Note: the PDK is modified. The flow below ran on ASAP7 with modified .lib files, in which the cells' delays, pin capacitances and power were randomly rescaled. The results are therefore not those of the original ASAP7. The other PDK files (.lef, .gds, wire RC) are unchanged.

File: src/rtl/pong_pkg.sv
// Shared pong definitions: ball state encoding, direction constants and the
// default playfield geometry used by the ball, paddle and renderer blocks.
package pong_pkg;

  typedef enum logic [1:0] {
    SERVE = 2'd0,
    RUN   = 2'd1,
    MISS  = 2'd2
  } ball_state_e;

  // Positive direction is right on x and down on y.
  localparam logic DIR_POS = 1'b0;
  localparam logic DIR_NEG = 1'b1;

  localparam int FIELD_W     = 1024;
  localparam int FIELD_H     = 768;
  localparam int BALL_RADIUS = 10;

endpackage

File: src/rtl/ball_motion_2d_if.sv
// Game-control side of the ball engine: serve/speed/paddle hits in,
// ball position, run status and goal pulses out.
interface ball_motion_2d_if #(
  parameter int POS_W = 12
);
  logic             serve;
  logic [3:0]       speed;
  logic             hit_left;
  logic             hit_right;
  logic [POS_W-1:0] x_pos;
  logic [POS_W-1:0] y_pos;
  logic             running;
  logic             miss_left;
  logic             miss_right;

  modport master (
    output serve, speed, hit_left, hit_right,
    input  x_pos, y_pos, running, miss_left, miss_right
  );

  modport slave (
    input  serve, speed, hit_left, hit_right,
    output x_pos, y_pos, running, miss_left, miss_right
  );
endinterface

File: src/rtl/ball_motion_2d_axis.sv
// One axis of ball motion: forms the candidate position, detects an edge
// crossing (centre +/- RADIUS) and optionally clamps and reflects.
module ball_axis
  import pong_pkg::*;
#(
  parameter int POS_W   = 12,
  parameter int MIN     = 0,
  parameter int MAX     = FIELD_W - 1,
  parameter int RADIUS  = BALL_RADIUS,
  parameter bit REFLECT = 1'b1
) (
  input  logic [POS_W-1:0] pos_i,
  input  logic             dir_i,
  input  logic [3:0]       speed_i,
  output logic [POS_W-1:0] pos_o,
  output logic             dir_o,
  output logic             edge_hit_o
);
  localparam int W = POS_W + 2;
  localparam logic signed [W-1:0] MIN_S = W'(MIN);
  localparam logic signed [W-1:0] MAX_S = W'(MAX);
  localparam logic signed [W-1:0] RAD_S = W'(RADIUS);

  logic signed [W-1:0] pos_s;
  logic signed [W-1:0] spd_s;
  logic signed [W-1:0] cand_s;

  // Two guard bits keep the candidate from wrapping past either edge.
  always_comb begin
    pos_s      = signed'({2'b00, pos_i});
    spd_s      = signed'(W'(speed_i));
    cand_s     = (dir_i == DIR_POS) ? pos_s + spd_s : pos_s - spd_s;
    pos_o      = cand_s[POS_W-1:0];
    dir_o      = dir_i;
    edge_hit_o = 1'b0;
    if ((dir_i == DIR_POS) && (cand_s + RAD_S >= MAX_S)) begin
      edge_hit_o = 1'b1;
      if (REFLECT) begin
        pos_o = POS_W'(MAX - RADIUS);
        dir_o = DIR_NEG;
      end
    end else if ((dir_i == DIR_NEG) && (cand_s - RAD_S <= MIN_S)) begin
      edge_hit_o = 1'b1;
      if (REFLECT) begin
        pos_o = POS_W'(MIN + RADIUS);
        dir_o = DIR_POS;
      end
    end
  end
endmodule

File: src/rtl/ball_motion_2d.sv
// Two-axis pong ball engine: serve state machine, step tick divider, paddle
// hit latching, wall reflection and goal detection.
module ball_motion_2d
  import pong_pkg::*;
#(
  parameter int POS_W    = 12,
  parameter int X_MIN    = 0,
  parameter int X_MAX    = FIELD_W - 1,
  parameter int Y_MIN    = 0,
  parameter int Y_MAX    = FIELD_H - 1,
  parameter int RADIUS   = BALL_RADIUS,
  parameter int X_START  = FIELD_W / 2,
  parameter int Y_START  = FIELD_H / 2,
  parameter int TICK_DIV = 800_000,
  parameter bit WALL_X   = 1'b0
) (
  input logic             pclk,
  input logic             reset,
  ball_motion_2d_if.slave bus
);
  localparam int CNT_W = $clog2(TICK_DIV);
  localparam logic [CNT_W-1:0] CNT_RELOAD = CNT_W'(TICK_DIV - 1);

  ball_state_e      state_q, state_d;
  logic [POS_W-1:0] x_q, x_d, y_q, y_d;
  logic             dx_q, dx_d, dy_q, dy_d;
  logic [CNT_W-1:0] cnt_q, cnt_d;
  logic             hitl_q, hitl_d, hitr_q, hitr_d;
  logic             running_q, running_d;
  logic             miss_l_q, miss_l_d, miss_r_q, miss_r_d;

  logic             hitl_now, hitr_now, dx_eff;
  logic [POS_W-1:0] x_nx, y_nx;
  logic             dx_nx, dy_nx, x_edge, y_edge_unused;

  // A pulse arriving on the step cycle itself still counts for that step.
  assign hitl_now = hitl_q | bus.hit_left;
  assign hitr_now = hitr_q | bus.hit_right;
  assign dx_eff   = ((hitl_now && dx_q == DIR_NEG) || (hitr_now && dx_q == DIR_POS)) ? ~dx_q : dx_q;

  ball_axis #(
    .POS_W(POS_W), .MIN(X_MIN), .MAX(X_MAX), .RADIUS(RADIUS), .REFLECT(WALL_X)
  ) u_axis_x (
    .pos_i(x_q), .dir_i(dx_eff), .speed_i(bus.speed),
    .pos_o(x_nx), .dir_o(dx_nx), .edge_hit_o(x_edge)
  );

  ball_axis #(
    .POS_W(POS_W), .MIN(Y_MIN), .MAX(Y_MAX), .RADIUS(RADIUS), .REFLECT(1'b1)
  ) u_axis_y (
    .pos_i(y_q), .dir_i(dy_q), .speed_i(bus.speed),
    .pos_o(y_nx), .dir_o(dy_nx), .edge_hit_o(y_edge_unused)
  );

  always_comb begin
    state_d  = state_q;
    x_d      = x_q;
    y_d      = y_q;
    dx_d     = dx_q;
    dy_d     = dy_q;
    cnt_d    = cnt_q;
    hitl_d   = 1'b0;
    hitr_d   = 1'b0;
    miss_l_d = 1'b0;
    miss_r_d = 1'b0;
    case (state_q)
      SERVE: begin
        cnt_d = CNT_RELOAD;
        if (bus.serve) state_d = RUN;
      end
      RUN: begin
        hitl_d = hitl_now;
        hitr_d = hitr_now;
        if (cnt_q != '0) begin
          cnt_d = cnt_q - CNT_W'(1);
        end else begin
          cnt_d  = CNT_RELOAD;
          hitl_d = 1'b0;
          hitr_d = 1'b0;
          if (x_edge && !WALL_X) begin
            // Goal: re-centre and aim away from the side that missed.
            state_d = MISS;
            x_d     = POS_W'(X_START);
            y_d     = POS_W'(Y_START);
            if (dx_eff == DIR_POS) begin
              miss_r_d = 1'b1;
              dx_d     = DIR_NEG;
            end else begin
              miss_l_d = 1'b1;
              dx_d     = DIR_POS;
            end
          end else begin
            x_d  = x_nx;
            dx_d = dx_nx;
            y_d  = y_nx;
            dy_d = dy_nx;
          end
        end
      end
      MISS: begin
        state_d = SERVE;
        cnt_d   = CNT_RELOAD;
      end
      default: state_d = SERVE;
    endcase
    running_d = (state_d == RUN);
  end

  always_ff @(posedge pclk) begin
    if (reset) begin
      state_q   <= SERVE;
      x_q       <= POS_W'(X_START);
      y_q       <= POS_W'(Y_START);
      dx_q      <= DIR_POS;
      dy_q      <= DIR_POS;
      cnt_q     <= CNT_RELOAD;
      hitl_q    <= 1'b0;
      hitr_q    <= 1'b0;
      running_q <= 1'b0;
      miss_l_q  <= 1'b0;
      miss_r_q  <= 1'b0;
    end else begin
      state_q   <= state_d;
      x_q       <= x_d;
      y_q       <= y_d;
      dx_q      <= dx_d;
      dy_q      <= dy_d;
      cnt_q     <= cnt_d;
      hitl_q    <= hitl_d;
      hitr_q    <= hitr_d;
      running_q <= running_d;
      miss_l_q  <= miss_l_d;
      miss_r_q  <= miss_r_d;
    end
  end

  assign bus.x_pos      = x_q;
  assign bus.y_pos      = y_q;
  assign bus.running    = running_q;
  assign bus.miss_left  = miss_l_q;
  assign bus.miss_right = miss_r_q;
endmodule

File: src/flat_wrapper.sv
// flat-port wrapper written by rule: the top's interface ports become plain ports
module ball_motion_2d_flat import pong_pkg::*;
#(
  parameter int POS_W    = 12,
  parameter int X_MIN    = 0,
  parameter int X_MAX    = FIELD_W - 1,
  parameter int Y_MIN    = 0,
  parameter int Y_MAX    = FIELD_H - 1,
  parameter int RADIUS   = BALL_RADIUS,
  parameter int X_START  = FIELD_W / 2,
  parameter int Y_START  = FIELD_H / 2,
  parameter int TICK_DIV = 800_000,
  parameter bit WALL_X   = 1'b0
)
  (pclk, reset, bus_serve, bus_speed, bus_hit_left, bus_hit_right, bus_x_pos, bus_y_pos, bus_running, bus_miss_left, bus_miss_right);
  ball_motion_2d_if #(.POS_W(POS_W)) bus_i ();
  input logic pclk;
  input logic reset;
  input wire logic [$bits(bus_i.serve)-1:0] bus_serve;
  input wire logic [$bits(bus_i.speed)-1:0] bus_speed;
  input wire logic [$bits(bus_i.hit_left)-1:0] bus_hit_left;
  input wire logic [$bits(bus_i.hit_right)-1:0] bus_hit_right;
  output wire logic [$bits(bus_i.x_pos)-1:0] bus_x_pos;
  output wire logic [$bits(bus_i.y_pos)-1:0] bus_y_pos;
  output wire logic [$bits(bus_i.running)-1:0] bus_running;
  output wire logic [$bits(bus_i.miss_left)-1:0] bus_miss_left;
  output wire logic [$bits(bus_i.miss_right)-1:0] bus_miss_right;
  assign bus_i.serve = bus_serve;
  assign bus_i.speed = bus_speed;
  assign bus_i.hit_left = bus_hit_left;
  assign bus_i.hit_right = bus_hit_right;
  assign bus_x_pos = bus_i.x_pos;
  assign bus_y_pos = bus_i.y_pos;
  assign bus_running = bus_i.running;
  assign bus_miss_left = bus_i.miss_left;
  assign bus_miss_right = bus_i.miss_right;
  ball_motion_2d #(.POS_W(POS_W), .X_MIN(X_MIN), .X_MAX(X_MAX), .Y_MIN(Y_MIN), .Y_MAX(Y_MAX), .RADIUS(RADIUS), .X_START(X_START), .Y_START(Y_START), .TICK_DIV(TICK_DIV), .WALL_X(WALL_X)) u_core (.pclk(pclk), .reset(reset), .bus(bus_i));
endmodule
File: config.mk
export PLATFORM = asap7
export DESIGN_NAME = ball_motion_2d_flat
export DESIGN_NICKNAME = d
export VERILOG_FILES = /design/src/rtl/pong_pkg.sv /design/src/rtl/ball_motion_2d_if.sv /design/src/rtl/ball_motion_2d_axis.sv /design/src/rtl/ball_motion_2d.sv /design/src/flat_wrapper.sv
export SDC_FILE = /design/constraint.sdc
export NUM_CORES = 1
export LEC_CHECK = 0
export BUFFER_PORTS_ARGS = -buffer_cell BUFx2_ASAP7_75t_R
export CORE_MARGIN = 0.5
export CORE_UTILIZATION = 45
export CORNER = TC
export CTS_CLUSTER_DIAMETER = 30
export DETAILED_ROUTE_END_ITERATION = 10
export PLACE_DENSITY = 0.62
export SLEW_MARGIN = 20
export SYNTH_ARGS = -nofsm -noshare
export SYNTH_HDL_FRONTEND = slang
export SYNTH_HIERARCHICAL = 1
export SYNTH_MINIMUM_KEEP_SIZE = 0
export SYNTH_SLANG_ARGS = --single-unit
export TC_NLDM_LIB_FILES = /design/modified/asap7sc7p5t_AO_RVT_TT_nldm_211120.lib /design/modified/asap7sc7p5t_INVBUF_RVT_TT_nldm_220122.lib /design/modified/asap7sc7p5t_OA_RVT_TT_nldm_211120.lib /design/modified/asap7sc7p5t_SIMPLE_RVT_TT_nldm_211120.lib /design/modified/asap7sc7p5t_SEQ_RVT_TT_nldm_220123.lib
File: constraint.sdc
# times in ps, capacitances in fF
create_clock -name pclk -period 1565 [get_ports pclk]
set_clock_uncertainty 10 [all_clocks]
set_input_delay 156.5 -clock pclk [delete_from_list [all_inputs] [get_ports pclk]]
set_output_delay 156.5 -clock pclk [all_outputs]
set_load 0.5 [all_outputs]
File: asap7_excerpts/config.mk
# Excerpt of asap7/config.mk
# The design's config.mk overrides what is set with ?=.
export DONT_USE_CELLS          = *x1p*_ASAP7* *xp*_ASAP7*
export DONT_USE_CELLS          += SDF* ICG*
export MIN_ROUTING_LAYER       ?= M2
export MIN_CLK_ROUTING_LAYER   ?= M4
export MAX_ROUTING_LAYER       ?= M7
File: asap7_excerpts/tech.lef
# Excerpt of asap7/lef/asap7_tech_1x_201209.lef
LAYER M1
  TYPE ROUTING ;
  DIRECTION VERTICAL ;
  PITCH 0.036 ;
  WIDTH 0.018 ;
END M1
LAYER M2
  TYPE ROUTING ;
  DIRECTION HORIZONTAL ;
  WIDTH 0.018 ;
  PITCH 0.045 0.036 ;
END M2
LAYER M3
  TYPE ROUTING ;
  DIRECTION VERTICAL ;
  PITCH 0.036 ;
  WIDTH 0.018 ;
END M3
LAYER M4
  TYPE ROUTING ;
  DIRECTION HORIZONTAL ;
  PITCH 0.048 ;
  WIDTH 0.024 ;
END M4
LAYER M5
  TYPE ROUTING ;
  DIRECTION VERTICAL ;
  PITCH 0.048 ;
  WIDTH 0.024 ;
END M5
LAYER M6
  TYPE ROUTING ;
  DIRECTION HORIZONTAL ;
  PITCH 0.064 ;
  WIDTH 0.032 ;
END M6
LAYER M7
  TYPE ROUTING ;
  DIRECTION VERTICAL ;
  PITCH 0.064 ;
  WIDTH 0.032 ;
  TYPE ROUTING ;
  DIRECTION VERTICAL ;
END M7
# Excerpt of asap7/lef/asap7sc7p5t_28_R_1x_220121a.lef
SITE asap7sc7p5t
  CLASS CORE ;
  SIZE 0.054 BY 0.270 ;
END asap7sc7p5t
File: asap7_excerpts/setRC.tcl
# Excerpt of asap7/setRC.tcl
# Resistance in kohm and capacitance in fF, per um of wire. Final timing uses extracted values instead.
set_layer_rc -layer M2 -resistance 4.62311E-02 -capacitance 1.84542E-01
set_layer_rc -layer M3 -resistance 3.63251E-02 -capacitance 1.53955E-01
set_layer_rc -layer M4 -resistance 2.03083E-02 -capacitance 1.89434E-01
set_layer_rc -layer M5 -resistance 1.93005E-02 -capacitance 1.71593E-01
set_layer_rc -layer M6 -resistance 1.18619E-02 -capacitance 1.76146E-01
set_layer_rc -layer M7 -resistance 1.25311E-02 -capacitance 1.47030E-01
set_wire_rc -signal -resistance 3.23151E-02 -capacitance 1.73323E-01
set_wire_rc -clock -resistance 5.13971E-02 -capacitance 1.44549E-01
File: asap7_excerpts/modified/cells.lib
/* modified .lib: these are not the original PDK's values */
/* Excerpt of the modified library that the flow read. It holds, for a selection of cell families,
   the type with the most instances after synthesis of run 1. Some cells of the worst setup path
   after layout of run 1 are included. Delay tables are given for some arcs of that path, cut to the
   rows and columns near its slews and loads. Of an arc's conditions, only those that set its delay
   on the path are kept. The other tables are samples, cut to their first index points. Units and
   nominal conditions, the same in each file, are given once. Other cells, attributes and tables are
   omitted. */
/* /design/modified/asap7sc7p5t_AO_RVT_TT_nldm_211120.lib (modified) */
library (asap7sc7p5t_AO_RVT_TT_nldm_211120) {
  delay_model : table_lookup;
  capacitive_load_unit (1,ff);
  leakage_power_unit : "1pW";
  time_unit : "1ps";
  voltage_unit : "1V";
  input_threshold_pct_fall : 50;
  input_threshold_pct_rise : 50;
  nom_voltage : 0.7;
  output_threshold_pct_fall : 50;
  output_threshold_pct_rise : 50;
  slew_lower_threshold_pct_fall : 10;
  slew_lower_threshold_pct_rise : 10;
  slew_upper_threshold_pct_fall : 90;
  slew_upper_threshold_pct_rise : 90;
  lu_table_template (delay_template_7x7_x1) {
    variable_1 : input_net_transition;
    variable_2 : total_output_net_capacitance;
  }
  power_lut_template (power_template_7x7_x1) {
    variable_1 : input_transition_time;
    variable_2 : total_output_net_capacitance;
  }
  cell (AO21x1_ASAP7_75t_R) {
    area : 0.08748;
    leakage_power () {
      value : 120.12;
    }
    pin (Y) {
      direction : output;
      function : "(A1 * A2) + (B)";
      internal_power () {
        related_pin : "B";
        when : "(!A1 * !A2)";
        rise_power (power_template_7x7_x1) {
          index_1 ("5, 10");
          index_2 ("0.72, 1.44");
          values ( \
            "0.176876, 0.18397", \
            "0.169596, 0.17629" \
          );
        }
      }
    }
    pin (A1) {
      direction : input;
      capacitance : 0.411459;
      rise_capacitance : 0.411459;
      fall_capacitance : 0.405134;
    }
    pin (A2) {
      direction : input;
      capacitance : 0.421815;
      rise_capacitance : 0.421815;
      fall_capacitance : 0.421511;
    }
    pin (B) {
      direction : input;
      capacitance : 0.422345;
      rise_capacitance : 0.417737;
      fall_capacitance : 0.422345;
    }
  }
  cell (AOI22x1_ASAP7_75t_R) {
    area : 0.1458;
    pin (Y) {
      direction : output;
      function : "(!A1 * !B1) + (!A1 * !B2) + (!A2 * !B1) + (!A2 * !B2)";
      timing () {
        related_pin : "A1";
        timing_sense : negative_unate;
        timing_type : combinational;
        when : "(A2 * !B1 * B2)";
        cell_rise (delay_template_7x7_x1) {
          index_1 ("20, 40");
          index_2 ("5.76, 11.52");
          values ( \
            "49.8602, 80.2778", \
            "59.2215, 89.6298" \
          );
        }
      }
    }
    pin (A1) {
      direction : input;
      capacitance : 0.792725;
      rise_capacitance : 0.792725;
      fall_capacitance : 0.779731;
    }
    pin (A2) {
      direction : input;
      capacitance : 0.892048;
      rise_capacitance : 0.892003;
      fall_capacitance : 0.892048;
    }
    pin (B1) {
      direction : input;
      capacitance : 0.723317;
      rise_capacitance : 0.723317;
      fall_capacitance : 0.722619;
    }
    pin (B2) {
      direction : input;
      capacitance : 0.829799;
      rise_capacitance : 0.819432;
      fall_capacitance : 0.829799;
    }
  }
}
/* /design/modified/asap7sc7p5t_INVBUF_RVT_TT_nldm_220122.lib (modified) */
library (asap7sc7p5t_INVBUF_RVT_TT_nldm_211120) {
  lu_table_template (delay_template_7x7_x1) {
    variable_1 : input_net_transition;
    variable_2 : total_output_net_capacitance;
  }
  cell (BUFx2_ASAP7_75t_R) {
    area : 0.0729;
    leakage_power () {
      value : 143.247;
    }
    pin (Y) {
      direction : output;
      function : "A";
    }
    pin (A) {
      direction : input;
      capacitance : 0.544965;
      rise_capacitance : 0.544965;
      fall_capacitance : 0.544915;
    }
  }
  cell (BUFx3_ASAP7_75t_R) {
    area : 0.08748;
    pin (Y) {
      direction : output;
      function : "A";
      timing () {
        related_pin : "A";
        timing_sense : positive_unate;
        timing_type : combinational;
        cell_fall (delay_template_7x7_x1) {
          index_1 ("40, 80");
          index_2 ("11.52, 23.04");
          values ( \
            "62.0841, 81.0589", \
            "75.9826, 95.1436" \
          );
        }
      }
    }
    pin (A) {
      direction : input;
      capacitance : 0.642182;
      rise_capacitance : 0.642182;
      fall_capacitance : 0.642157;
    }
  }
  cell (INVx1_ASAP7_75t_R) {
    area : 0.04374;
    leakage_power () {
      value : 63.9485;
    }
    pin (Y) {
      direction : output;
      function : "!A";
    }
    pin (A) {
      direction : input;
      capacitance : 0.508341;
      rise_capacitance : 0.508341;
      fall_capacitance : 0.508111;
    }
  }
  cell (INVx3_ASAP7_75t_R) {
    area : 0.0729;
    pin (Y) {
      direction : output;
      function : "!A";
      timing () {
        related_pin : "A";
        timing_sense : negative_unate;
        timing_type : combinational;
        cell_fall (delay_template_7x7_x1) {
          index_1 ("160, 320");
          index_2 ("5.76, 11.52");
          values ( \
            "59.5271, 86.078", \
            "77.8025, 114.563" \
          );
        }
      }
    }
    pin (A) {
      direction : input;
      capacitance : 1.44883;
      rise_capacitance : 1.44791;
      fall_capacitance : 1.44883;
    }
  }
}
/* /design/modified/asap7sc7p5t_OA_RVT_TT_nldm_211120.lib (modified) */
library (asap7sc7p5t_OA_RVT_TT_nldm_211120) {
  lu_table_template (delay_template_7x7_x1) {
    variable_1 : input_net_transition;
    variable_2 : total_output_net_capacitance;
  }
  cell (OA21x2_ASAP7_75t_R) {
    area : 0.10206;
    leakage_power () {
      value : 193.826;
    }
    pin (Y) {
      direction : output;
      function : "(A1 * B) + (A2 * B)";
    }
    pin (A1) {
      direction : input;
      capacitance : 0.521403;
      rise_capacitance : 0.514316;
      fall_capacitance : 0.521403;
    }
    pin (A2) {
      direction : input;
      capacitance : 0.549798;
      rise_capacitance : 0.548889;
      fall_capacitance : 0.549798;
    }
    pin (B) {
      direction : input;
      capacitance : 0.538295;
      rise_capacitance : 0.538295;
      fall_capacitance : 0.531204;
    }
  }
  cell (OA33x2_ASAP7_75t_R) {
    area : 0.1458;
    pin (Y) {
      direction : output;
      function : "(A1 * B1) + (A1 * B2) + (A1 * B3) + (A2 * B1) + (A2 * B2) + (A2 * B3) + (A3 * B1) + (A3 * B2) + (A3 * B3)";
      timing () {
        related_pin : "A3";
        timing_sense : positive_unate;
        timing_type : combinational;
        when : "(!A1 * !A2 * B1 * B2 * B3)";
        cell_fall (delay_template_7x7_x1) {
          index_1 ("20, 40");
          index_2 ("1.44, 2.88");
          values ( \
            "80.9744, 88.9926", \
            "92.2331, 100.242" \
          );
        }
      }
    }
    pin (A1) {
      direction : input;
      capacitance : 0.484808;
      rise_capacitance : 0.483782;
      fall_capacitance : 0.484808;
    }
    pin (A2) {
      direction : input;
      capacitance : 0.45668;
      rise_capacitance : 0.456522;
      fall_capacitance : 0.45668;
    }
    pin (A3) {
      direction : input;
      capacitance : 0.517415;
      rise_capacitance : 0.517415;
      fall_capacitance : 0.509785;
    }
    pin (B1) {
      direction : input;
      capacitance : 0.51593;
      rise_capacitance : 0.509672;
      fall_capacitance : 0.51593;
    }
    pin (B2) {
      direction : input;
      capacitance : 0.497708;
      rise_capacitance : 0.491739;
      fall_capacitance : 0.497708;
    }
    pin (B3) {
      direction : input;
      capacitance : 0.549964;
      rise_capacitance : 0.549964;
      fall_capacitance : 0.549954;
    }
  }
}
/* /design/modified/asap7sc7p5t_SIMPLE_RVT_TT_nldm_211120.lib (modified) */
library (asap7sc7p5t_SIMPLE_RVT_TT_nldm_211120) {
  lu_table_template (delay_template_7x7_x1) {
    variable_1 : input_net_transition;
    variable_2 : total_output_net_capacitance;
  }
  power_lut_template (power_template_7x7_x1) {
    variable_1 : input_transition_time;
    variable_2 : total_output_net_capacitance;
  }
  cell (AND2x2_ASAP7_75t_R) {
    area : 0.08748;
    pin (Y) {
      direction : output;
      function : "(A * B)";
      timing () {
        related_pin : "A";
        timing_sense : positive_unate;
        timing_type : combinational;
        cell_fall (delay_template_7x7_x1) {
          index_1 ("40, 80");
          index_2 ("1.44, 2.88, 5.76");
          values ( \
            "46.4873, 51.1295, 58.8564", \
            "60.9139, 65.8986, 74.0052" \
          );
        }
      }
    }
    pin (A) {
      direction : input;
      capacitance : 0.541325;
      rise_capacitance : 0.541325;
      fall_capacitance : 0.526515;
    }
    pin (B) {
      direction : input;
      capacitance : 0.589481;
      rise_capacitance : 0.589148;
      fall_capacitance : 0.589481;
    }
  }
  cell (AND4x1_ASAP7_75t_R) {
    area : 0.10206;
    leakage_power () {
      value : 88.4427;
    }
    pin (Y) {
      direction : output;
      function : "(A * B * C * D)";
    }
    pin (A) {
      direction : input;
      capacitance : 0.665974;
      rise_capacitance : 0.664679;
      fall_capacitance : 0.665974;
    }
    pin (B) {
      direction : input;
      capacitance : 0.618824;
      rise_capacitance : 0.618824;
      fall_capacitance : 0.606109;
    }
    pin (C) {
      direction : input;
      capacitance : 0.61522;
      rise_capacitance : 0.61522;
      fall_capacitance : 0.600421;
    }
    pin (D) {
      direction : input;
      capacitance : 0.635912;
      rise_capacitance : 0.635912;
      fall_capacitance : 0.621378;
    }
  }
  cell (FAx1_ASAP7_75t_R) {
    area : 0.20412;
    leakage_power () {
      value : 127.313;
    }
    pin (CON) {
      direction : output;
      function : "(!A * !B) + (!A * !CI) + (!B * !CI)";
      timing () {
        related_pin : "A";
        timing_sense : negative_unate;
        timing_type : combinational;
        cell_rise (delay_template_7x7_x1) {
          index_1 ("5, 10, 20");
          index_2 ("0.72, 1.44, 2.88");
          values ( \
            "33.4184, 43.2215, 62.7207", \
            "36.202, 46.0988, 65.574", \
            "41.183, 51.0673, 70.6201" \
          );
        }
      }
    }
    pin (SN) {
      direction : output;
      function : "(A * B * !CI) + (A * !B * CI) + (!A * B * CI) + (!A * !B * !CI)";
    }
    pin (A) {
      direction : input;
      capacitance : 1.64426;
      rise_capacitance : 1.64096;
      fall_capacitance : 1.64426;
    }
    pin (B) {
      direction : input;
      capacitance : 1.79704;
      rise_capacitance : 1.79627;
      fall_capacitance : 1.79704;
    }
    pin (CI) {
      direction : input;
      capacitance : 1.34501;
      rise_capacitance : 1.34307;
      fall_capacitance : 1.34501;
    }
  }
  cell (NAND2x1_ASAP7_75t_R) {
    area : 0.08748;
    leakage_power () {
      value : 63.8648;
    }
    pin (Y) {
      direction : output;
      function : "(!A) + (!B)";
      timing () {
        related_pin : "A";
        timing_sense : negative_unate;
        timing_type : combinational;
        cell_rise (delay_template_7x7_x1) {
          index_1 ("5, 10, 20");
          index_2 ("0.72, 1.44, 2.88");
          values ( \
            "11.6224, 14.9423, 21.4175", \
            "13.5436, 16.9725, 23.4261", \
            "17.6408, 21.005, 27.5387" \
          );
        }
      }
    }
    pin (A) {
      direction : input;
      capacitance : 0.980281;
      rise_capacitance : 0.980281;
      fall_capacitance : 0.944431;
    }
    pin (B) {
      direction : input;
      capacitance : 0.980428;
      rise_capacitance : 0.978955;
      fall_capacitance : 0.980428;
    }
  }
  cell (NOR2x1_ASAP7_75t_R) {
    area : 0.08748;
    leakage_power () {
      value : 50.8789;
    }
    pin (Y) {
      direction : output;
      function : "(!A * !B)";
      timing () {
        related_pin : "A";
        timing_sense : negative_unate;
        timing_type : combinational;
        cell_rise (delay_template_7x7_x1) {
          index_1 ("5, 10");
          index_2 ("0.72, 1.44, 2.88");
          values ( \
            "15.0038, 19.5394, 28.4746", \
            "17.4345, 22.0059, 30.9876" \
          );
        }
      }
    }
    pin (A) {
      direction : input;
      capacitance : 0.831129;
      rise_capacitance : 0.799907;
      fall_capacitance : 0.831129;
    }
    pin (B) {
      direction : input;
      capacitance : 0.844259;
      rise_capacitance : 0.844259;
      fall_capacitance : 0.842209;
    }
  }
  cell (OR3x1_ASAP7_75t_R) {
    area : 0.08748;
    leakage_power () {
      value : 87.92;
    }
    pin (Y) {
      direction : output;
      function : "(A) + (B) + (C)";
    }
    pin (A) {
      direction : input;
      capacitance : 0.490952;
      rise_capacitance : 0.490952;
      fall_capacitance : 0.489212;
    }
    pin (B) {
      direction : input;
      capacitance : 0.459041;
      rise_capacitance : 0.449647;
      fall_capacitance : 0.459041;
    }
    pin (C) {
      direction : input;
      capacitance : 0.459279;
      rise_capacitance : 0.449008;
      fall_capacitance : 0.459279;
    }
  }
  cell (OR4x1_ASAP7_75t_R) {
    area : 0.10206;
    pin (Y) {
      direction : output;
      function : "(A) + (B) + (C) + (D)";
      timing () {
        related_pin : "A";
        timing_sense : positive_unate;
        timing_type : combinational;
        cell_fall (delay_template_7x7_x1) {
          index_1 ("5, 10, 20");
          index_2 ("0.72, 1.44");
          values ( \
            "61.2941, 69.1749", \
            "62.8107, 70.6652", \
            "67.308, 75.1799" \
          );
        }
      }
    }
    pin (A) {
      direction : input;
      capacitance : 0.494825;
      rise_capacitance : 0.494825;
      fall_capacitance : 0.491773;
    }
    pin (B) {
      direction : input;
      capacitance : 0.45804;
      rise_capacitance : 0.449091;
      fall_capacitance : 0.45804;
    }
    pin (C) {
      direction : input;
      capacitance : 0.454655;
      rise_capacitance : 0.445734;
      fall_capacitance : 0.454655;
    }
    pin (D) {
      direction : input;
      capacitance : 0.470803;
      rise_capacitance : 0.460477;
      fall_capacitance : 0.470803;
    }
  }
  cell (XNOR2x2_ASAP7_75t_R) {
    area : 0.16038;
    leakage_power () {
      value : 167.941;
    }
    pin (Y) {
      direction : output;
      function : "(A * B) + (!A * !B)";
      timing () {
        related_pin : "B";
        timing_sense : positive_unate;
        timing_type : combinational;
        when : "A";
        cell_fall (delay_template_7x7_x1) {
          index_1 ("20, 40");
          index_2 ("1.44, 2.88, 5.76");
          values ( \
            "41.4523, 46.4951, 54.7265", \
            "47.8773, 52.9065, 61.1058" \
          );
        }
      }
      internal_power () {
        related_pin : "B";
        when : "!A";
        rise_power (power_template_7x7_x1) {
          index_1 ("5, 10");
          index_2 ("1.44, 2.88");
          values ( \
            "0.695361, 0.706491", \
            "0.689739, 0.700408" \
          );
        }
      }
    }
    pin (A) {
      direction : input;
      capacitance : 0.748944;
      rise_capacitance : 0.745663;
      fall_capacitance : 0.748944;
    }
    pin (B) {
      direction : input;
      capacitance : 0.724068;
      rise_capacitance : 0.724068;
      fall_capacitance : 0.643543;
    }
  }
}
/* /design/modified/asap7sc7p5t_SEQ_RVT_TT_nldm_220123.lib (modified) */
library (asap7sc7p5t_SEQ_RVT_TT_nldm_220123) {
  lu_table_template (delay_template_7x7) {
    variable_1 : input_net_transition;
    variable_2 : total_output_net_capacitance;
  }
  power_lut_template (passive_power_template_7x1) {
    variable_1 : input_transition_time;
  }
  cell (DFFHQNx1_ASAP7_75t_R) {
    area : 0.2916;
    leakage_power () {
      value : 172.303;
    }
    pin (QN) {
      direction : output;
      function : "IQN";
      timing () {
        related_pin : "CLK";
        timing_sense : non_unate;
        timing_type : rising_edge;
        cell_rise (delay_template_7x7) {
          index_1 ("20, 40, 80");
          index_2 ("2.88, 5.76, 11.52");
          values ( \
            "100.911, 121.67, 158.54", \
            "109.349, 130.101, 166.992", \
            "120.944, 141.703, 178.586" \
          );
        }
      }
    }
    pin (CLK) {
      direction : input;
      capacitance : 0.469989;
      rise_capacitance : 0.469722;
      fall_capacitance : 0.469989;
      internal_power () {
        when : "(!D * !QN)";
        fall_power (passive_power_template_7x1) {
          index_1 ("5, 10");
          values ( \
            "1.03291, 1.02673" \
          );
        }
      }
    }
    pin (D) {
      direction : input;
      capacitance : 0.553234;
      rise_capacitance : 0.553234;
      fall_capacitance : 0.550149;
    }
    ff (IQN,IQNN) {
      clocked_on : "CLK";
      next_state : "!D";
    }
  }
}
The following results are with the modified .lib, not the original.
# [Word level (Yosys, flattened, before mapping)]
# Index checks and enable logic that the tools add are counted.
# Widths: inputs -> output; s select.
[op_classes] addsub=9 n_lt_le_gt_ge=4 eq_ne=3 n_mux=20 bitwise=8 reduce_logical=16
[ops] cell="$mux 12" count=4
[ops] cell="$pmux 20 s2" count=1
[ops] cell="$add 14x5->14 const B" count=2
[ops] cell="$ge 14x11->1 const B" count=2
[ops] cell="$le 14x1->1 const B" count=2
[ops] cell="$mux 14" count=2
[ops] cell="$sub 14x5->14 const B" count=2
[ops] cell="$add 12x4->13" count=2
[ops] cell="$sub 12x4->13" count=2
[ops] cell="$mux 20" count=1
[ops] cell="$reduce_bool 20->1" count=1
[ops] cell="$sub 20x1->20 const B" count=1
[ops] cell="$mux 1" count=8
[ops] cell="$logic_and 1x1->1" count=6
[ops] cell="$mux 2" count=3
[ops] cell="$not 1->1" count=6
[ops] cell="$eq 2x1->1 const B" count=2
[ops] cell="$pmux 2 s2" count=1
[ops] cell="$reduce_and 4->1" count=1
[ops] cell="$reduce_bool 2->1" count=2
[ops] cell="$reduce_or 4->1" count=1
[ops] cell="$reduce_or 3->1" count=1
[ops] cell="$eq 2x2->1 const B" count=1
[ops] cell="$logic_not 2->1" count=1
[ops] cell="other kinds (4)" count=5
[word_totals] reg_bits=53 in_bits=9 output_inout_bits=27 wordCells=71

# [Depth between registers and ports, before layout]
# Gate-level depths: netlist of run 1.
[depth] word_depth=14 mapped_depth=19 mapped_depth_nobuf=16

# [Modules after synthesis]
# Netlist of run 1, hierarchy kept.
[modules_own_cells] module="ball_motion_2d" n_inst=1 cells_per_inst=309 area_per_inst_um2=37.558 seq_area_each_um2=15.163
[modules_own_cells] module="ball_axis (u_core.u_axis_y)" n_inst=1 cells_per_inst=166 area_per_inst_um2=17.802 seq_area_each_um2=0.000
[modules_own_cells] module="ball_axis (u_core.u_axis_x)" n_inst=1 cells_per_inst=115 area_per_inst_um2=12.947 seq_area_each_um2=0.000

# [Worst setup path after synthesis of run 1]
# Ideal clock, no wire load.
[synth_path] path_type="input-to-reg" from="in bus_hit_left" to="reg u_core.running_q, in the netlist u_core/bus.running" setup_ps=9.8 arrival_time_ps=1047.8 setup_slack_ps=497.4 path_stages=17 cell_sequence="INVx1 -> NAND2x1 -> OA21x2 -> INVx1 -> INVx3 -> OR5x1 -> OA21x2 -> OA33x2 -> XNOR2x2 -> OR4x1 -> OR5x1 -> AOI22x1 -> INVx1 -> OR4x1 -> AND2x2 -> OA211x2 -> BUFx2"
[synth_between] elab_chain_cells=14 word_cells_on_any_way=18 classes_between="2 x add/sub; 2 x order compare; 1 x eq/ne; 7 x mux; 2 x bitwise; 4 x reduce/logical"
[synth_lines] item="start: declaration" line="flat_wrapper.sv:21" text="input wire logic [$bits(bus_i.hit_left)-1:0] bus_hit_left;"
[synth_lines] item="$or 1x1->1 (*)" line="ball_motion_2d.sv:37" text="assign hitl_now = hitl_q | bus.hit_left;"
[synth_lines] item="$logic_and 1x1->1 (*)" line="ball_motion_2d.sv:39" text="assign dx_eff = ((hitl_now && dx_q == DIR_NEG) || (hitr_now && dx_q == DIR_POS)) ? ~dx_q : dx_q;"
[synth_lines] item="$logic_or 1x1->1 (*)" line="ball_motion_2d.sv:39"
[synth_lines] item="$mux 1 (*)" line="ball_motion_2d.sv:39"
[synth_lines] item="named net u_core.dx_eff" line="ball_motion_2d.sv:32" text="logic hitl_now, hitr_now, dx_eff;"
[synth_lines] item="$mux 14 (*)" line="ball_motion_2d_axis.sv:32" text="cand_s = (dir_i == DIR_POS) ? pos_s + spd_s : pos_s - spd_s;"
[synth_lines] item="named net u_core.x_nx[11]" line="ball_motion_2d.sv:33" text="logic [POS_W-1:0] x_nx, y_nx;"
[synth_lines] item="$sub 14x5->14" line="ball_motion_2d_axis.sv:42" text="end else if ((dir_i == DIR_NEG) && (cand_s - RAD_S <= MIN_S)) begin"
[synth_lines] item="$le 14x1->1" line="ball_motion_2d_axis.sv:42"
[synth_lines] item="$logic_and 1x1->1" line="ball_motion_2d_axis.sv:42"
[synth_lines] item="$mux 1" line="ball_motion_2d_axis.sv:42"
[synth_lines] item="$mux 1 (*)" line="ball_motion_2d_axis.sv:36" text="if ((dir_i == DIR_POS) && (cand_s + RAD_S >= MAX_S)) begin"
[synth_lines] item="named net u_core.x_edge" line="ball_motion_2d.sv:34" text="logic dx_nx, dy_nx, x_edge, y_edge_unused;"
[synth_lines] item="$mux 2 (*)" line="ball_motion_2d.sv:80" text="if (x_edge && !WALL_X) begin"
[synth_lines] item="$mux 2 (*)" line="ball_motion_2d.sv:74" text="if (cnt_q != '0) begin"
[synth_lines] item="$pmux 2 s2 (*)" line="ball_motion_2d.sv:66" text="case (state_q)"
[synth_lines] item="$eq 2x1->1 (*)" line="ball_motion_2d.sv:106" text="running_d = (state_d == RUN);"
[synth_lines] item="end signal: assignment" line="ball_motion_2d.sv:131" text="running_q <= running_d;"
[synth_lines] item="end: declaration" line="ball_motion_2d.sv:29" text="logic running_q, running_d;"
# Mark *: on every way through the listed nets, which the timed path passes. The rest lies on a longest branch.
# A chain may end at the register's enable or synchronous reset.

# [Worst setup path after layout of run 1]
[layout_path] from="reg u_core.dx_q" to="reg u_core.dx_q"
[layout_between] elab_chain_cells=11 word_cells_on_any_way=17 classes_between="2 x add/sub; 2 x order compare; 6 x mux; 2 x bitwise; 5 x reduce/logical"
[layout_lines] item="start: declaration" line="ball_motion_2d.sv:26" text="logic dx_q, dx_d, dy_q, dy_d;"
[layout_lines] item="start signal: assignment" line="ball_motion_2d.sv:114" text="dx_q <= DIR_POS;"
[layout_lines] item="start signal: assignment" line="ball_motion_2d.sv:126" text="dx_q <= dx_d;"
[layout_lines] item="$not 1->1" line="ball_motion_2d.sv:39"
[layout_lines] item="$logic_and 1x1->1" line="ball_motion_2d.sv:39"
[layout_lines] item="$logic_or 1x1->1" line="ball_motion_2d.sv:39"
[layout_lines] item="$mux 1 (*)" line="ball_motion_2d.sv:39"
[layout_lines] item="named net u_core.dx_eff" line="ball_motion_2d.sv:32"
[layout_lines] item="$mux 14 (*)" line="ball_motion_2d_axis.sv:32"
[layout_lines] item="named net u_core.x_nx[11]" line="ball_motion_2d.sv:33"
[layout_lines] item="$sub 14x5->14" line="ball_motion_2d_axis.sv:42"
[layout_lines] item="$le 14x1->1" line="ball_motion_2d_axis.sv:42"
[layout_lines] item="$logic_and 1x1->1" line="ball_motion_2d_axis.sv:42"
[layout_lines] item="$mux 1" line="ball_motion_2d_axis.sv:42"
[layout_lines] item="$mux 1 (*)" line="ball_motion_2d_axis.sv:36"
[layout_lines] item="named net u_core.x_edge" line="ball_motion_2d.sv:34"
[layout_lines] item="$mux 1 (*)" line="ball_motion_2d.sv:80"
# Marks and branches as above.

# [Use of the excerpt's cells after synthesis of run 1]
[synth_cells_by_type] lib_cell="INVx1" count=66 total_area_um2=2.887
[synth_cells_by_type] lib_cell="DFFHQNx1" count=52 total_area_um2=15.163
[synth_cells_by_type] lib_cell="BUFx2" count=46 total_area_um2=3.353
[synth_cells_by_type] lib_cell="AO21x1" count=43 total_area_um2=3.762
[synth_cells_by_type] lib_cell="AND4x1" count=35 total_area_um2=3.572
[synth_cells_by_type] lib_cell="NOR2x1" count=32 total_area_um2=2.799
[synth_cells_by_type] lib_cell="OR3x1" count=32 total_area_um2=2.799
[synth_cells_by_type] lib_cell="AND2x2" count=29 total_area_um2=2.537
[synth_cells_by_type] lib_cell="OA21x2" count=25 total_area_um2=2.552
[synth_cells_by_type] lib_cell="XNOR2x2" count=24 total_area_um2=3.849
[synth_cells_by_type] lib_cell="NAND2x1" count=21 total_area_um2=1.837
[synth_cells_by_type] lib_cell="OR4x1" count=11 total_area_um2=1.123
[synth_cells_by_type] lib_cell="BUFx3" count=10 total_area_um2=0.875
[synth_cells_by_type] lib_cell="AOI22x1" count=3 total_area_um2=0.437
[synth_cells_by_type] lib_cell="FAx1" count=2 total_area_um2=0.408
[synth_cells_by_type] lib_cell="OA33x2" count=1 total_area_um2=0.146
[synth_cells_by_type] lib_cell="INVx3" count=1 total_area_um2=0.073
[synth_cells_by_type] lib_cell="other types (27)" count=157 total_area_um2=20.135
[synth_cells_by_type] lib_cell="all cells" count=590 total_area_um2=68.307

# [Slew, load and delay along the final worst setup path of run 1]
# Loads are pin plus wire capacitance. Wire resistance can move a delay away from a plain table lookup.
[layout_path_start] path_type="reg-to-reg" launch_clk_at_ps=93.0
[layout_path_arcs] lib_cell="DFFHQNx1" pins="CLK to QN" edges="rise to rise" input_wire_delay_ps=0.0 input_slew_ps=46.1 fanout=3 load_cap_fF=3.50 arc_delay_ps=115.4
[layout_path_arcs] lib_cell="OAI21x1" pins="B to Y" edges="rise to fall" input_wire_delay_ps=0.4 input_slew_ps=67.1 fanout=1 load_cap_fF=0.61 arc_delay_ps=34.5
[layout_path_arcs] lib_cell="OA21x2" pins="B to Y" edges="fall to fall" input_wire_delay_ps=0.0 input_slew_ps=37.3 fanout=3 load_cap_fF=2.29 arc_delay_ps=54.8
[layout_path_arcs] lib_cell="INVx1" pins="A to Y" edges="fall to rise" input_wire_delay_ps=0.5 input_slew_ps=29.2 fanout=16 load_cap_fF=12.52 arc_delay_ps=102.3
[layout_path_arcs] lib_cell="INVx3" pins="A to Y" edges="rise to fall" input_wire_delay_ps=3.4 input_slew_ps=200.3 fanout=9 load_cap_fF=6.27 arc_delay_ps=66.5
[layout_path_arcs] lib_cell="OR5x1" pins="A to Y" edges="fall to fall" input_wire_delay_ps=0.5 input_slew_ps=85.2 fanout=1 load_cap_fF=0.59 arc_delay_ps=104.5
[layout_path_arcs] lib_cell="OA21x2" pins="B to Y" edges="fall to fall" input_wire_delay_ps=0.0 input_slew_ps=30.9 fanout=1 load_cap_fF=0.73 arc_delay_ps=45.1
[layout_path_arcs] lib_cell="OA33x2" pins="A3 to Y" edges="fall to fall" input_wire_delay_ps=0.1 input_slew_ps=23.8 fanout=1 load_cap_fF=0.87 arc_delay_ps=79.9
[layout_path_arcs] lib_cell="XNOR2x2" pins="B to Y" edges="fall to fall" input_wire_delay_ps=0.1 input_slew_ps=29.6 fanout=2 load_cap_fF=1.36 arc_delay_ps=44.2
[layout_path_arcs] lib_cell="OR4x1" pins="A to Y" edges="fall to fall" input_wire_delay_ps=0.2 input_slew_ps=17.0 fanout=2 load_cap_fF=1.44 arc_delay_ps=73.7
[layout_path_arcs] lib_cell="OR5x1" pins="C to Y" edges="fall to fall" input_wire_delay_ps=0.1 input_slew_ps=37.3 fanout=1 load_cap_fF=0.86 arc_delay_ps=97.3
[layout_path_arcs] lib_cell="AOI22x1" pins="A1 to Y" edges="fall to rise" input_wire_delay_ps=0.0 input_slew_ps=32.8 fanout=9 load_cap_fF=5.77 arc_delay_ps=55.6
[layout_path_arcs] lib_cell="INVx1" pins="A to Y" edges="rise to fall" input_wire_delay_ps=0.8 input_slew_ps=92.8 fanout=2 load_cap_fF=1.26 arc_delay_ps=39.0
[layout_path_arcs] lib_cell="BUFx3" pins="A to Y" edges="fall to fall" input_wire_delay_ps=0.0 input_slew_ps=45.6 fanout=20 load_cap_fF=17.22 arc_delay_ps=72.4
[layout_path_arcs] lib_cell="AND2x2" pins="A to Y" edges="fall to fall" input_wire_delay_ps=0.8 input_slew_ps=69.5 fanout=1 load_cap_fF=0.49 arc_delay_ps=53.9
[layout_path_arcs] lib_cell="AO21x1" pins="B to Y" edges="fall to fall" input_wire_delay_ps=0.0 input_slew_ps=18.3 fanout=1 load_cap_fF=0.52 arc_delay_ps=32.0
[layout_path_arcs] lib_cell="OA211x2" pins="A2 to Y" edges="fall to fall" input_wire_delay_ps=0.0 input_slew_ps=14.3 fanout=1 load_cap_fF=0.67 arc_delay_ps=59.9
[layout_capture] arrival_time_ps=1231.4 required_ps=1653.8 setup_slack_ps=422.5

The following results are with the modified .lib, not the original.
==> summary by stage, run 1 <==
Drt
The final route contains 5021 vias. The pre-antenna-repair detailed-routing pass consisted of 4 iterations. In this run the remaining antenna-violating nets after routing total 0. The length of routed M3 wiring is 655 µm. The highest layer touched by signal routing is M5. In this run, the number of DRC markers left after iteration 0 of detailed routing was 104.

After detailed routing, the total wire length is 1310 µm. The detailed router put a total of 563 µm of wire on M2. The mean number of vias per cell is 7.54.

After detailed routing, the number of remaining DRC violations is 0. The average wire length per cell after detail routing is 1.97 µm. In the detailed route, the total length drawn on M4 is 68 µm.

Final layout
In the final layout, the share of cells above drive strength 1 is 0.321. After filler insertion, the fill cell instance count of the layout stands at 808. The layout-stage area growth over the synthesis result is 2.63%. Once layout is complete, the utilization of the core stands at 0.470. The final net count is 586. The number of antenna diodes in the final layout is 0.

Critical path
The worst setup path is launched from a flip-flop. The critical path endpoint category is a flip-flop. Data on the critical path is required at its endpoint by 1654 ps.

Data arrives at the worst endpoint at 1231 ps. The maximum fanout count along the critical path is 20. The critical path is of the reg2reg type.

GRT
The first global-routing pass estimated 2150 µm of wire. The number of global-route vias before repair came to 4718. For this run the aggregate overflow at the end of global routing stands at 0. The pin count of the biggest net entering global routing is 43.

The overall track demand over capacity in global routing is 0.0896.

Placement
Once detailed placement completed, the half-perimeter wirelength came to 939 µm. The congestion estimate from routability-driven global placement came to 0.553. The number of port buffers is 35.

STA
In the finished design, the share of the clock period the worst path needs comes to 0.730. The number of hold-slack violations in the final timing report was 0. The smallest clock period supported by the final layout is computed as 1143 ps. At the pin with the least slew margin, the transition time is 229 ps. The count of endpoints failing setup in the final report is 0. The headroom to the max-slew limit is 0.285.

Setup repair after global routing left no endpoint under its margin. The aggregate negative setup slack is 0 ps. Based on the critical path, the design can be clocked at up to 875 MHz. The number of slew-limit violations in the final report came to 0.

Synth
The synthesized netlist net count is 600. Counting every instance in the synthesized netlist gives 589. The average instance in the mapped netlist occupies 0.116 µm². The number of warning messages in the yosys log is 35. The cell area that synthesis handed to floorplanning was 68.2 µm².

Floorplan
The floorplan step defined a die boundary enclosing 177 µm². The effective utilization at floorplan is 0.458. The width of the chip is 13.3 µm. The floorplan step set the die height to 13.3 µm. In this run the count of I/O pins placed on the die edge is 36.

The floorplan core area is 149 µm². The number of placement rows is 45.

Power
The cell area power density is 1510 mW/mm². The maximum resistive drop on vdd is 0.505 mV. The static leakage is 60.5 nW.

Clocking
After clock tree synthesis, the clock-pin slew on the worst setup and hold paths is 46 ps. The count of hold buffers inserted by post-cts repair is 0. The post-CTS setup buffer count is 0.

The TritonCTS buffer count is 5. The number of cells upsized or downsized after cts is 0. No sink is reached through more buffers than the 2 on the longest clock path.

TritonCTS built the clock tree. The tree built by TritonCTS fans out to 52 sinks. At the later pin of the worst-skew pair, clock insertion delay measures 93 ps. The clock root buffer is BUFx4_ASAP7_75t_R. The H-tree generated during clock tree synthesis spans 2 levels.

Min path
The worst hold-check path type is reg2reg.

Run
Max-cap violations in this run came to 0.

Outcome
The run finished with clean final reports.
[flip-flops by register name, summed over array words and instances (netlist names)]
| register | flops |
|---|---|
| u_core/bus.miss_left | 1 |
| u_core/bus.miss_right | 1 |
| u_core/bus.running | 1 |
| u_core/bus.x_pos | 12 |
| u_core/bus.y_pos | 12 |
| u_core/cnt_q | 20 |
| u_core/dx_q | 1 |
| u_core/dy_q | 1 |
| u_core/hitl_q | 1 |
| u_core/hitr_q | 1 |
| u_core/state_q | 1 |
[cells in the final DEF, fill, tap and decap left out, types with 6 or more instances in the layout]
master and instances:
AO32x1_ASAP7_75t_R 6, NOR2x1_ASAP7_75t_R 32, AO221x1_ASAP7_75t_R 8, AND4x1_ASAP7_75t_R 35, BUFx2_ASAP7_75t_R 35, OA211x2_ASAP7_75t_R 13
AO21x1_ASAP7_75t_R 43, OR3x1_ASAP7_75t_R 32, XOR2x2_ASAP7_75t_R 13, NAND2x1_ASAP7_75t_R 21, AND3x1_ASAP7_75t_R 33, INVx1_ASAP7_75t_R 67
DFFHQNx1_ASAP7_75t_R 52, AND2x2_ASAP7_75t_R 29, OR2x2_ASAP7_75t_R 11, OR5x1_ASAP7_75t_R 6, OAI21x1_ASAP7_75t_R 10, OR4x1_ASAP7_75t_R 11
OA21x2_ASAP7_75t_R 25, XNOR2x2_ASAP7_75t_R 24, AOI21x1_ASAP7_75t_R 6
[per-layer routing]
metal  GRT usage  up-vias
M3         0.185      199
M4        0.0121       30
M6             0        0
M2         0.219     2762
M1             -     2030
M5        0.0157        0
M7             0        -
[worst paths after layout]
check	slack, ps	cells after the start	end	from
max	422	16	u_core/dx_q$_SDFFE_PP0P_	u_core/dx_q$_SDFFE_PP0P_
min	86	1	u_core/cnt_q[8]$_SDFFE_PP0P_	u_core/cnt_q[8]$_SDFFE_PP0P_
max reg2reg	422	16	u_core/dx_q$_SDFFE_PP0P_	u_core/dx_q$_SDFFE_PP0P_
min reg2reg	86	1	u_core/cnt_q[8]$_SDFFE_PP0P_	u_core/cnt_q[8]$_SDFFE_PP0P_
[worst max-delay path, stage by stage (launching register included)]
cell,delay (ps)
DFFHQNx1_ASAP7_75t_R,115
OAI21x1_ASAP7_75t_R,35
OA21x2_ASAP7_75t_R,55
INVx1_ASAP7_75t_R,102
INVx3_ASAP7_75t_R,67
OR5x1_ASAP7_75t_R,104
OA21x2_ASAP7_75t_R,45
OA33x2_ASAP7_75t_R,80
XNOR2x2_ASAP7_75t_R,44
OR4x1_ASAP7_75t_R,74
OR5x1_ASAP7_75t_R,97
AOI22x1_ASAP7_75t_R,56
INVx1_ASAP7_75t_R,39
BUFx3_ASAP7_75t_R,72
AND2x2_ASAP7_75t_R,54
AO21x1_ASAP7_75t_R,32
OA211x2_ASAP7_75t_R,60
[metrics by stage]
stage	hold WS, ps	worst slack [ps]	instance area, µm²	instances	total power, mW
5_1_grt	88.3	382	70.0	666	0.108
2_1_floorplan	81.5	497	68.2	589	0.0860
3_5_place_dp	86.8	349	68.7	656	0.0873
4_1_cts	86.8	424	69.6	664	0.106
6_report	86.3	422	70.0	666	0.106
3_3_place_gp	86.3	359	68.7	656	0.0873
[cell type report]
| cell class | instances | area [µm²] | share of cell area |
|---|---|---|---|
| inverters | 69 | 3.08 | 0.0440 |
| multi-input cells | 407 | 45.0 | 0.643 |
| well taps | 90 | 2.62 | 0.0375 |
| flip-flops and latches | 52 | 15.2 | 0.217 |
| clock inverters | 3 | 0.452 | 0.00646 |
| repair buffers | 40 | 3.16 | 0.0452 |
| clock buffers | 5 | 0.510 | 0.00729 |
[report_power, final]
part	switching [mW]	internal, mW	total (mW)
Clock	0.0139	0.00781	0.0217
Combinational	0.00566	0.00786	0.0136
Sequential	0.000382	0.0703	0.0707
Total	0.0199	0.0860	0.106
No activity file was read; power rests on OpenSTA's default activity.
==> run 2: changes to the inputs <==
--- a/config.mk
+++ b/config.mk
@@ -11,7 +11,7 @@
 export CORNER = TC
 export CTS_CLUSTER_DIAMETER = 30
 export DETAILED_ROUTE_END_ITERATION = 10
-export PLACE_DENSITY = 0.62
+export PLACE_DENSITY = 0.65
 export SLEW_MARGIN = 20
 export SYNTH_ARGS = -nofsm -noshare
 export SYNTH_HDL_FRONTEND = slang
==> constraint.sdc (replaced) <==
# times in ps, capacitances in fF
create_clock -name pclk -period 1020 [get_ports pclk]
set_clock_uncertainty 10 [all_clocks]
set_input_delay 102 -clock pclk [delete_from_list [all_inputs] [get_ports pclk]]
set_output_delay 102 -clock pclk [all_outputs]
set_load 0.5 [all_outputs]
The following results are with the modified .lib, not the original.
==> run 2 against run 1 <==
Core utilization rose by 0.39 points. Via count rose by 1.5%. First-iteration DRC count rose by 17%. Clock power rose by 68%. Clock-buffer cell count did not move. Sequential power rose by 54%. Non-clock buffer count rose by 7. Total power rose by 57%. Critical path depth fell by 2. Register-to-register slack got worse by 360 ps.
==> summary by stage, run 2 (synthesis results as in run 1) <==
Floorplan
The effective utilization at floorplan is 0.458 (unchanged). The width of the chip is 13.3 µm (unchanged). The area of the die is 177 µm² (unchanged). The number of ports placed on the die boundary came to 36 (unchanged). The floorplan core area is 149 µm² (unchanged). The die extent in y is 13.3 µm (unchanged). The number of placement rows was 45 (unchanged).

Clocking
The clock network latency to the later pin of the worst-skew pair was 97 ps (+4 ps). The count of clock tree sinks is 52 (unchanged). The count of hold buffers inserted by post-cts repair came to 0 (unchanged). The maximum buffer depth of the clock tree is 2 (unchanged). The number of H-tree branching levels came to 2 (unchanged). TritonCTS built the clock tree. The post-CTS setup buffer count is 0 (unchanged). The clock slew at the register clock pins of the worst setup and hold paths is 51 ps (+5 ps). The TritonCTS buffer count is 5 (unchanged). The number of cells upsized or downsized after cts is 0 (unchanged).

The clock root buffer is BUFx4_ASAP7_75t_R.

Placement
The post-place setup slack was 55.3 ps (-293 ps). The HPWL after detailed placement is 960 µm (+2.3%). The cell area after placement is 69.5 µm² (+1.2%). The placer congestion estimate is 0.547 (-0.94%). The number of port buffers is 35 (unchanged).

Critical path
The startpoint kind of the worst setup timing path is a flip-flop. STA classifies the critical path endpoint as a flip-flop. The worst setup path is of the reg2reg kind.

The arrival time reported for the critical path endpoint came to 1054 ps (-177 ps). The maximum fanout count along the critical path was 10 (-50%). The critical path startpoint is u_core/bus.y_pos[0]$_SDFFE_PP0P_. The startpoint identified for the worst register-to-register timing path is u_core/bus.y_pos[0]$_SDFFE_PP0P_. The worst path required time came to 1113 ps (-541 ps).

STA
The number of slew-limit violations in the final report is 0 (unchanged). The aggregate negative setup slack is 0 ps (unchanged). The headroom to the max-slew limit is 0.272 (-0.0133). The smallest setup slack after layout is 58.3 ps (-364 ps).

Setup repair after global routing left no endpoint under its margin. The maximum clock frequency is 1040 MHz (+19%). The minimum clock period after layout was 962 ps (-181 ps). The final worst-path cycle share is 0.943 (+0.213). The slew at the pin closest to its max-slew limit is 233 ps (+4.25 ps).

The count of endpoints failing setup in the final report is 0 (unchanged). The number of hold-slack violations in the final timing report was 0 (unchanged).

Drt
The number of DRC markers after the initial detailed-route iteration is 122 (+17%). The remaining routing DRC violations is 0 (unchanged). The number of nets still failing antenna checks after routing was 0 (unchanged). The mean number of vias per cell is 7.58 (+0.48%). The average wire length per cell after detail routing is 1.94 µm (-1.2%). The number of detailed-route iterations in the first pass is 4 (unchanged). The via count is 5098 (+1.5%).

The total length of routed wires was 1310 µm (-0.15%).

Final layout
In the layout the commonest cells are INVx1_ASAP7_75t_R (66), DFFHQNx1_ASAP7_75t_R (52), AO21x1_ASAP7_75t_R (43). The fraction of final layout cells with drive strength greater than 1 is 0.331 (+0.00987). The final core utilization was 0.474 (+0.00392).

The number of flip-flops under the largest register name was 20 (unchanged). The number of antenna diodes is 0 (unchanged). The final instance area is 70.6 µm² (+0.83%). The final net count came to 593 (+1.2%). The layout-stage area growth over the synthesis result is 3.48%. Counting flops per register, the top entry is u_core/cnt_q. The library cell used most frequently in the layout, excluding fill and tap cells, is INVx1_ASAP7_75t_R.

Power
The power spent charging and discharging nets came to 32.5 µW (+63%). The maximum resistive drop on vdd is 0.773 mV (+53%). The switching power as a share of total power is 0.196 (+0.00772). The total chip power is 166 µW (+57%). The share of power burned in the clock network is 0.219 (+0.015). The static leakage is 61.6 nW (+1.9%).

The total internal power is 134 µW (+55%). The share of power burned in registers is 0.654 (-0.013). The cell area power density is 2350 mW/mm² (+55%). The combinational share of power is 0.127 (about the same).

GRT
The number of global-route vias before repair is 4611 (-2.3%). The overall track demand over capacity in global routing is 0.0885 (-0.00110). The pin count of the biggest net entering global routing is 43 (unchanged). The first-pass GRT wire length came to 2100 µm (-2.3%). The sum of overflow across all layers after global routing is 0 (unchanged).

Outcome
The flow ran to the end, and the final reports show no timing, DRC or antenna violations.

Min path
In this run the most critical hold path is launched from bus_hit_right. The tightest min-delay check is of the in2reg type.

Run
The number of maximum-capacitance violations is 0 (unchanged).
## run 2: worst max-delay path, stage by stage, from the launching register on
cell                  delay (ps)
DFFHQNx1_ASAP7_75t_R          98
INVx1_ASAP7_75t_R             32
BUFx3_ASAP7_75t_R             41
AND2x2_ASAP7_75t_R            34
FAx1_ASAP7_75t_R              36
INVx1_ASAP7_75t_R             38
AO221x1_ASAP7_75t_R           92
AOI211x1_ASAP7_75t_R          44
OR4x1_ASAP7_75t_R             95
OR3x1_ASAP7_75t_R             67
OR5x1_ASAP7_75t_R             99
OA31x2_ASAP7_75t_R            84
OA211x2_ASAP7_75t_R          103
OR3x1_ASAP7_75t_R             61
AO21x1_ASAP7_75t_R            33
## run 2: final timing paths
path	end	slack [ps]	depth (start not counted)
worst max register to register	u_core/bus.y_pos[8]$_SDFFE_PP1P_	58	14
worst min-delay path	u_core/hitr_q$_SDFF_PP0_	33	2
worst min register to register	u_core/cnt_q[8]$_SDFFE_PP0P_	90	1
worst max-delay path	u_core/bus.y_pos[8]$_SDFFE_PP1P_	58	14
## run 2: metal layers
| layer | routed length, µm | vias up | share of wire | GRT usage |
|---|---|---|---|---|
| M1 | - | 2044 | - | - |
| M2 | 556 | 2747 | 0.43 | 0.220 |
| M3 | 626 | 279 | 0.48 | 0.178 |
| M4 | 104 | 28 | 0.080 | 0.0139 |
| M5 | 21 | 0 | 0.016 | 0.0166 |
| M6 | 0 | 0 | 0 | 0 |
| M7 | 0 | - | 0 | 0 |
## run 2: cell type report
class	count	area (µm²)
clock buffer	5	0.510
clock inverter	3	0.539
fill	817	78.4
inverter	69	3.08
multi-input combinational	407	45.0
sequential	52	15.2
tap	90	2.62
timing repair buffer	47	3.66
## run 2: metrics by stage
step           hold WS (ps)  cells
2_1_floorplan          81.5    589
3_3_place_gp           87.0    665
3_5_place_dp           91.4    665
4_1_cts                33.5    673
5_1_grt                30.0    673
6_report               32.6    673
## run 2: power by group through the flow
stage | Combinational, mW | Clock [mW] | Sequential, mW
2_1_floorplan | 0.0188 | 0 | 0.113
3_3_place_gp | 0.0210 | 0 | 0.114
3_5_place_dp | 0.0211 | 0 | 0.114
4_1_cts | 0.0212 | 0.0366 | 0.109
5_1_grt | 0.0220 | 0.0381 | 0.109
6_report | 0.0211 | 0.0364 | 0.109
==> run 3: changes to the inputs <==
--- a/config.mk
+++ b/config.mk
@@ -5,13 +5,14 @@
 export SDC_FILE = /design/constraint.sdc
 export NUM_CORES = 1
 export LEC_CHECK = 0
-export BUFFER_PORTS_ARGS = -buffer_cell BUFx2_ASAP7_75t_R
+export ABC_AREA = 1
+export BUFFER_PORTS_ARGS = -buffer_cell BUFx3_ASAP7_75t_R
 export CORE_MARGIN = 0.5
 export CORE_UTILIZATION = 45
 export CORNER = TC
 export CTS_CLUSTER_DIAMETER = 30
 export DETAILED_ROUTE_END_ITERATION = 10
-export PLACE_DENSITY = 0.65
+export PLACE_DENSITY = 0.64
 export SLEW_MARGIN = 20
 export SYNTH_ARGS = -nofsm -noshare
 export SYNTH_HDL_FRONTEND = slang
The following results are with the modified .lib, not the original.
==> run 3 against run 2 <==
Flip-flop and latch count did not move. Largest cell class unchanged. Synthesized cell count rose by 15%. Critical path type unchanged. Total power fell by 2.4%. Fmax rose by 19%. Via count fell by 1.3%. Sequential power barely moved. Die area rose by 11%. Hold slack got worse by 4.5 ps. Final cell count rose by 18%.
==> summary by stage, run 3 <==
STA
The smallest setup slack after layout is 213 ps (+154 ps). Setup repair after global routing left no endpoint under its margin. The final worst-path cycle share was 0.792 (-0.151). The number of hold-slack violations in the final timing report is 0 (unchanged). The headroom to the max-slew limit is 0.377 (+0.105). The number of slew-limit violations in the final report is 0 (unchanged). The minimum clock period after layout is 807 ps (-154 ps).

The slew at the pin closest to its max-slew limit is 199 ps (-33.6 ps). The maximum clock frequency was 1240 MHz (+19%). The aggregate negative setup slack is 0 ps (unchanged).

The count of endpoints failing setup in the final report is 0 (unchanged).

Final layout
The register area is 15.2 µm² (unchanged). The final instance area came to 80.7 µm² (+14%). The final instance count without filler cells is 795 (+18%). From synthesis to final layout, the design area changed by 6.05%. The area taken by multi-input logic gates came to 53.1 µm² (+18%).

The largest register by flop count is u_core/cnt_q. The number of filler instances in the final layout came to 890 (+8.9%). The number of antenna diodes is 0 (unchanged). The library cell used most frequently in the layout, excluding fill and tap cells, is NAND2x1_ASAP7_75t_R.

The final net count is 709 (+20%). The fraction of final layout cells with drive strength greater than 1 was 0.172 (-0.159). In the layout the commonest cells are NAND2x1_ASAP7_75t_R (193), INVx1_ASAP7_75t_R (109), NAND3x1_ASAP7_75t_R (64). The number of flip-flops under the largest register name is 20 (unchanged).

Floorplan
The number of placement rows is 48 (+6.7%). The floorplan core area came to 168 µm² (+13%). The effective utilization at floorplan is 0.453 (-0.00482).

The number of ports placed on the die boundary is 36 (unchanged). The die extent in y was 14.0 µm (+5.2%). The width of the chip is 14.0 µm (+5.2%). The area of the die is 196 µm² (+11%).

Power
The total chip power is 162 µW (-2.4%). The maximum resistive drop on vdd is 0.877 mV (+14%). The combinational share of power is 0.131 (+0.004). The total internal power is 129 µW (-3.4%). The switching power as a share of total power is 0.204 (+0.00876). The cell area power density was 2010 mW/mm² (-15%). The power spent charging and discharging nets came to 33.1 µW (+2.0%).

The static leakage is 60.3 nW (-2.1%). The share of power burned in the clock network is 0.203 (-0.016). The share of power burned in registers came to 0.667 (+0.013).

Critical path
The depth of the worst register-to-register path is 19 (+5). The worst setup path is of the reg2reg kind. The worst setup path is launched from a flip-flop.

The critical path endpoint category is a flip-flop. The arrival time reported for the critical path endpoint is 868 ps (-186 ps). The worst path required time is 1081 ps (-32 ps). The maximum fanout count along the critical path was 10 (unchanged).

Drt
The average wire length per cell after detail routing was 1.66 µm (-15%). The via count was 5034 (-1.3%). The number of detailed-route iterations in the first pass is 4 (unchanged). The remaining routing DRC violations came to 0 (unchanged). The wire length the detailed router placed on M2 is 563 µm (+1.3%). The mean number of vias per cell is 6.33 (-16%).

The M4 routed wirelength is 51 µm (-51%). The length of routed M3 wiring was 684 µm (+9.3%). The number of DRC markers after the initial detailed-route iteration is 63 (-48%). The number of nets still failing antenna checks after routing is 0 (unchanged). The total length of routed wires is 1320 µm (+0.84%).

Clocking
TritonCTS built the clock tree. The clock network latency to the later pin of the worst-skew pair came to 93 ps (-4 ps). The number of cells upsized or downsized after cts is 0 (unchanged). The count of hold buffers inserted by post-cts repair is 0 (unchanged). The post-CTS setup buffer count is 0 (unchanged). The TritonCTS buffer count came to 5 (unchanged). The clock slew at the register clock pins of the worst setup and hold paths came to 45 ps (-5 ps). The maximum buffer depth of the clock tree is 2 (unchanged). The count of clock tree sinks is 52 (unchanged). The tree is rooted in a BUFx4_ASAP7_75t_R. The number of H-tree branching levels is 2 (unchanged).

Placement
The HPWL after detailed placement is 1050 µm (+9.5%). The total placed cells including tap cells is 787 (+18%). The cell area after placement was 79.9 µm² (+15%). The placer congestion estimate is 0.571 (+4.3%). The number of port buffers is 35 (unchanged).

The post-place setup slack is 193 ps (+138 ps).

Synth
The post-synthesis cell area is 76.1 µm² (+12%). The synthesized netlist net count is 686 (+14%). The per-instance average area after synthesis is 0.113 µm² (-2.6%). The cell count after synthesis is 675 (+15%).

The number of warning messages in the yosys log is 35 (unchanged).

GRT
The overall track demand over capacity in global routing is 0.0853 (-0.00326). The sum of overflow across all layers after global routing is 0 (unchanged). The number of global-route vias before repair is 5007 (+8.6%).

The first-pass GRT wire length is 2220 µm (+5.8%). The pin count of the biggest net entering global routing is 36 (-16%).

Run
The number of maximum-capacitance violations was 0 (unchanged).

Min path
The depth of the worst hold-timing path came to 3 (+1). The worst hold-check path type is in2reg.

Outcome
The run finished with clean final reports.
## run 3: final timing paths
path	slack [ps]	from	end
worst max-delay path	213	u_core/bus.y_pos[1]$_SDFFE_PP0P_	u_core/bus.y_pos[7]$_SDFFE_PP1P_
worst min-delay path	28	bus_serve	u_core/bus.running$_SDFF_PP0_
worst max register to register	213	u_core/bus.y_pos[1]$_SDFFE_PP0P_	u_core/bus.y_pos[7]$_SDFFE_PP1P_
worst min register to register	92	u_core/hitr_q$_SDFF_PP0_	u_core/hitr_q$_SDFF_PP0_
## run 3: layer usage
layer / part of all wire / global-route usage
M2: 0.43 / 0.198
M3: 0.52 / 0.187
M4: 0.039 / 0.00916
M5: 0.014 / 0.0153
M6: 0 / 0
M7: 0 / 0
## run 3: critical path, cell delays in order (launching register included)
cell,delay (ps)
DFFHQNx1_ASAP7_75t_R,87
INVx1_ASAP7_75t_R,69
INVx1_ASAP7_75t_R,62
FAx1_ASAP7_75t_R,88
INVx1_ASAP7_75t_R,39
AOI21x1_ASAP7_75t_R,31
NAND2x1_ASAP7_75t_R,17
NAND3x1_ASAP7_75t_R,25
NAND2x1_ASAP7_75t_R,15
XOR2x2_ASAP7_75t_R,47
NAND2x1_ASAP7_75t_R,18
NOR2x1_ASAP7_75t_R,27
NAND2x1_ASAP7_75t_R,26
NOR2x2_ASAP7_75t_R,23
AOI21x1_ASAP7_75t_R,73
NAND2x1_ASAP7_75t_R,23
NAND2x1_ASAP7_75t_R,22
OR2x2_ASAP7_75t_R,45
NAND2x1_ASAP7_75t_R,14
NAND3x1_ASAP7_75t_R,20
## run 3: layout make-up
cell class | instances | area share
multi-input cells | 481 | 0.658
flip-flops and latches | 52 | 0.188
inverters | 121 | 0.0699
repair buffers | 37 | 0.0401
well taps | 96 | 0.0347
clock buffers | 5 | 0.00632
clock inverters | 3 | 0.00325
## run 3: through the flow
stage / hold WS (ps) / util
after CTS: 27.5 / 0.480
after global routing: 26.4 / 0.480
after floorplan: 88.6 / -
after global placement: 93.1 / 0.476
final: 28.1 / 0.480
after detailed placement: 92.4 / 0.476
## run 3: power groups by stage
stage	sequential [mW]	combinational, mW	clock [mW]
floorplan	0.113	0.0186	0
global placement	0.113	0.0211	0
detailed placement	0.113	0.0213	0
CTS	0.108	0.0214	0.0336
global route	0.108	0.0222	0.0350
finish	0.108	0.0212	0.0329
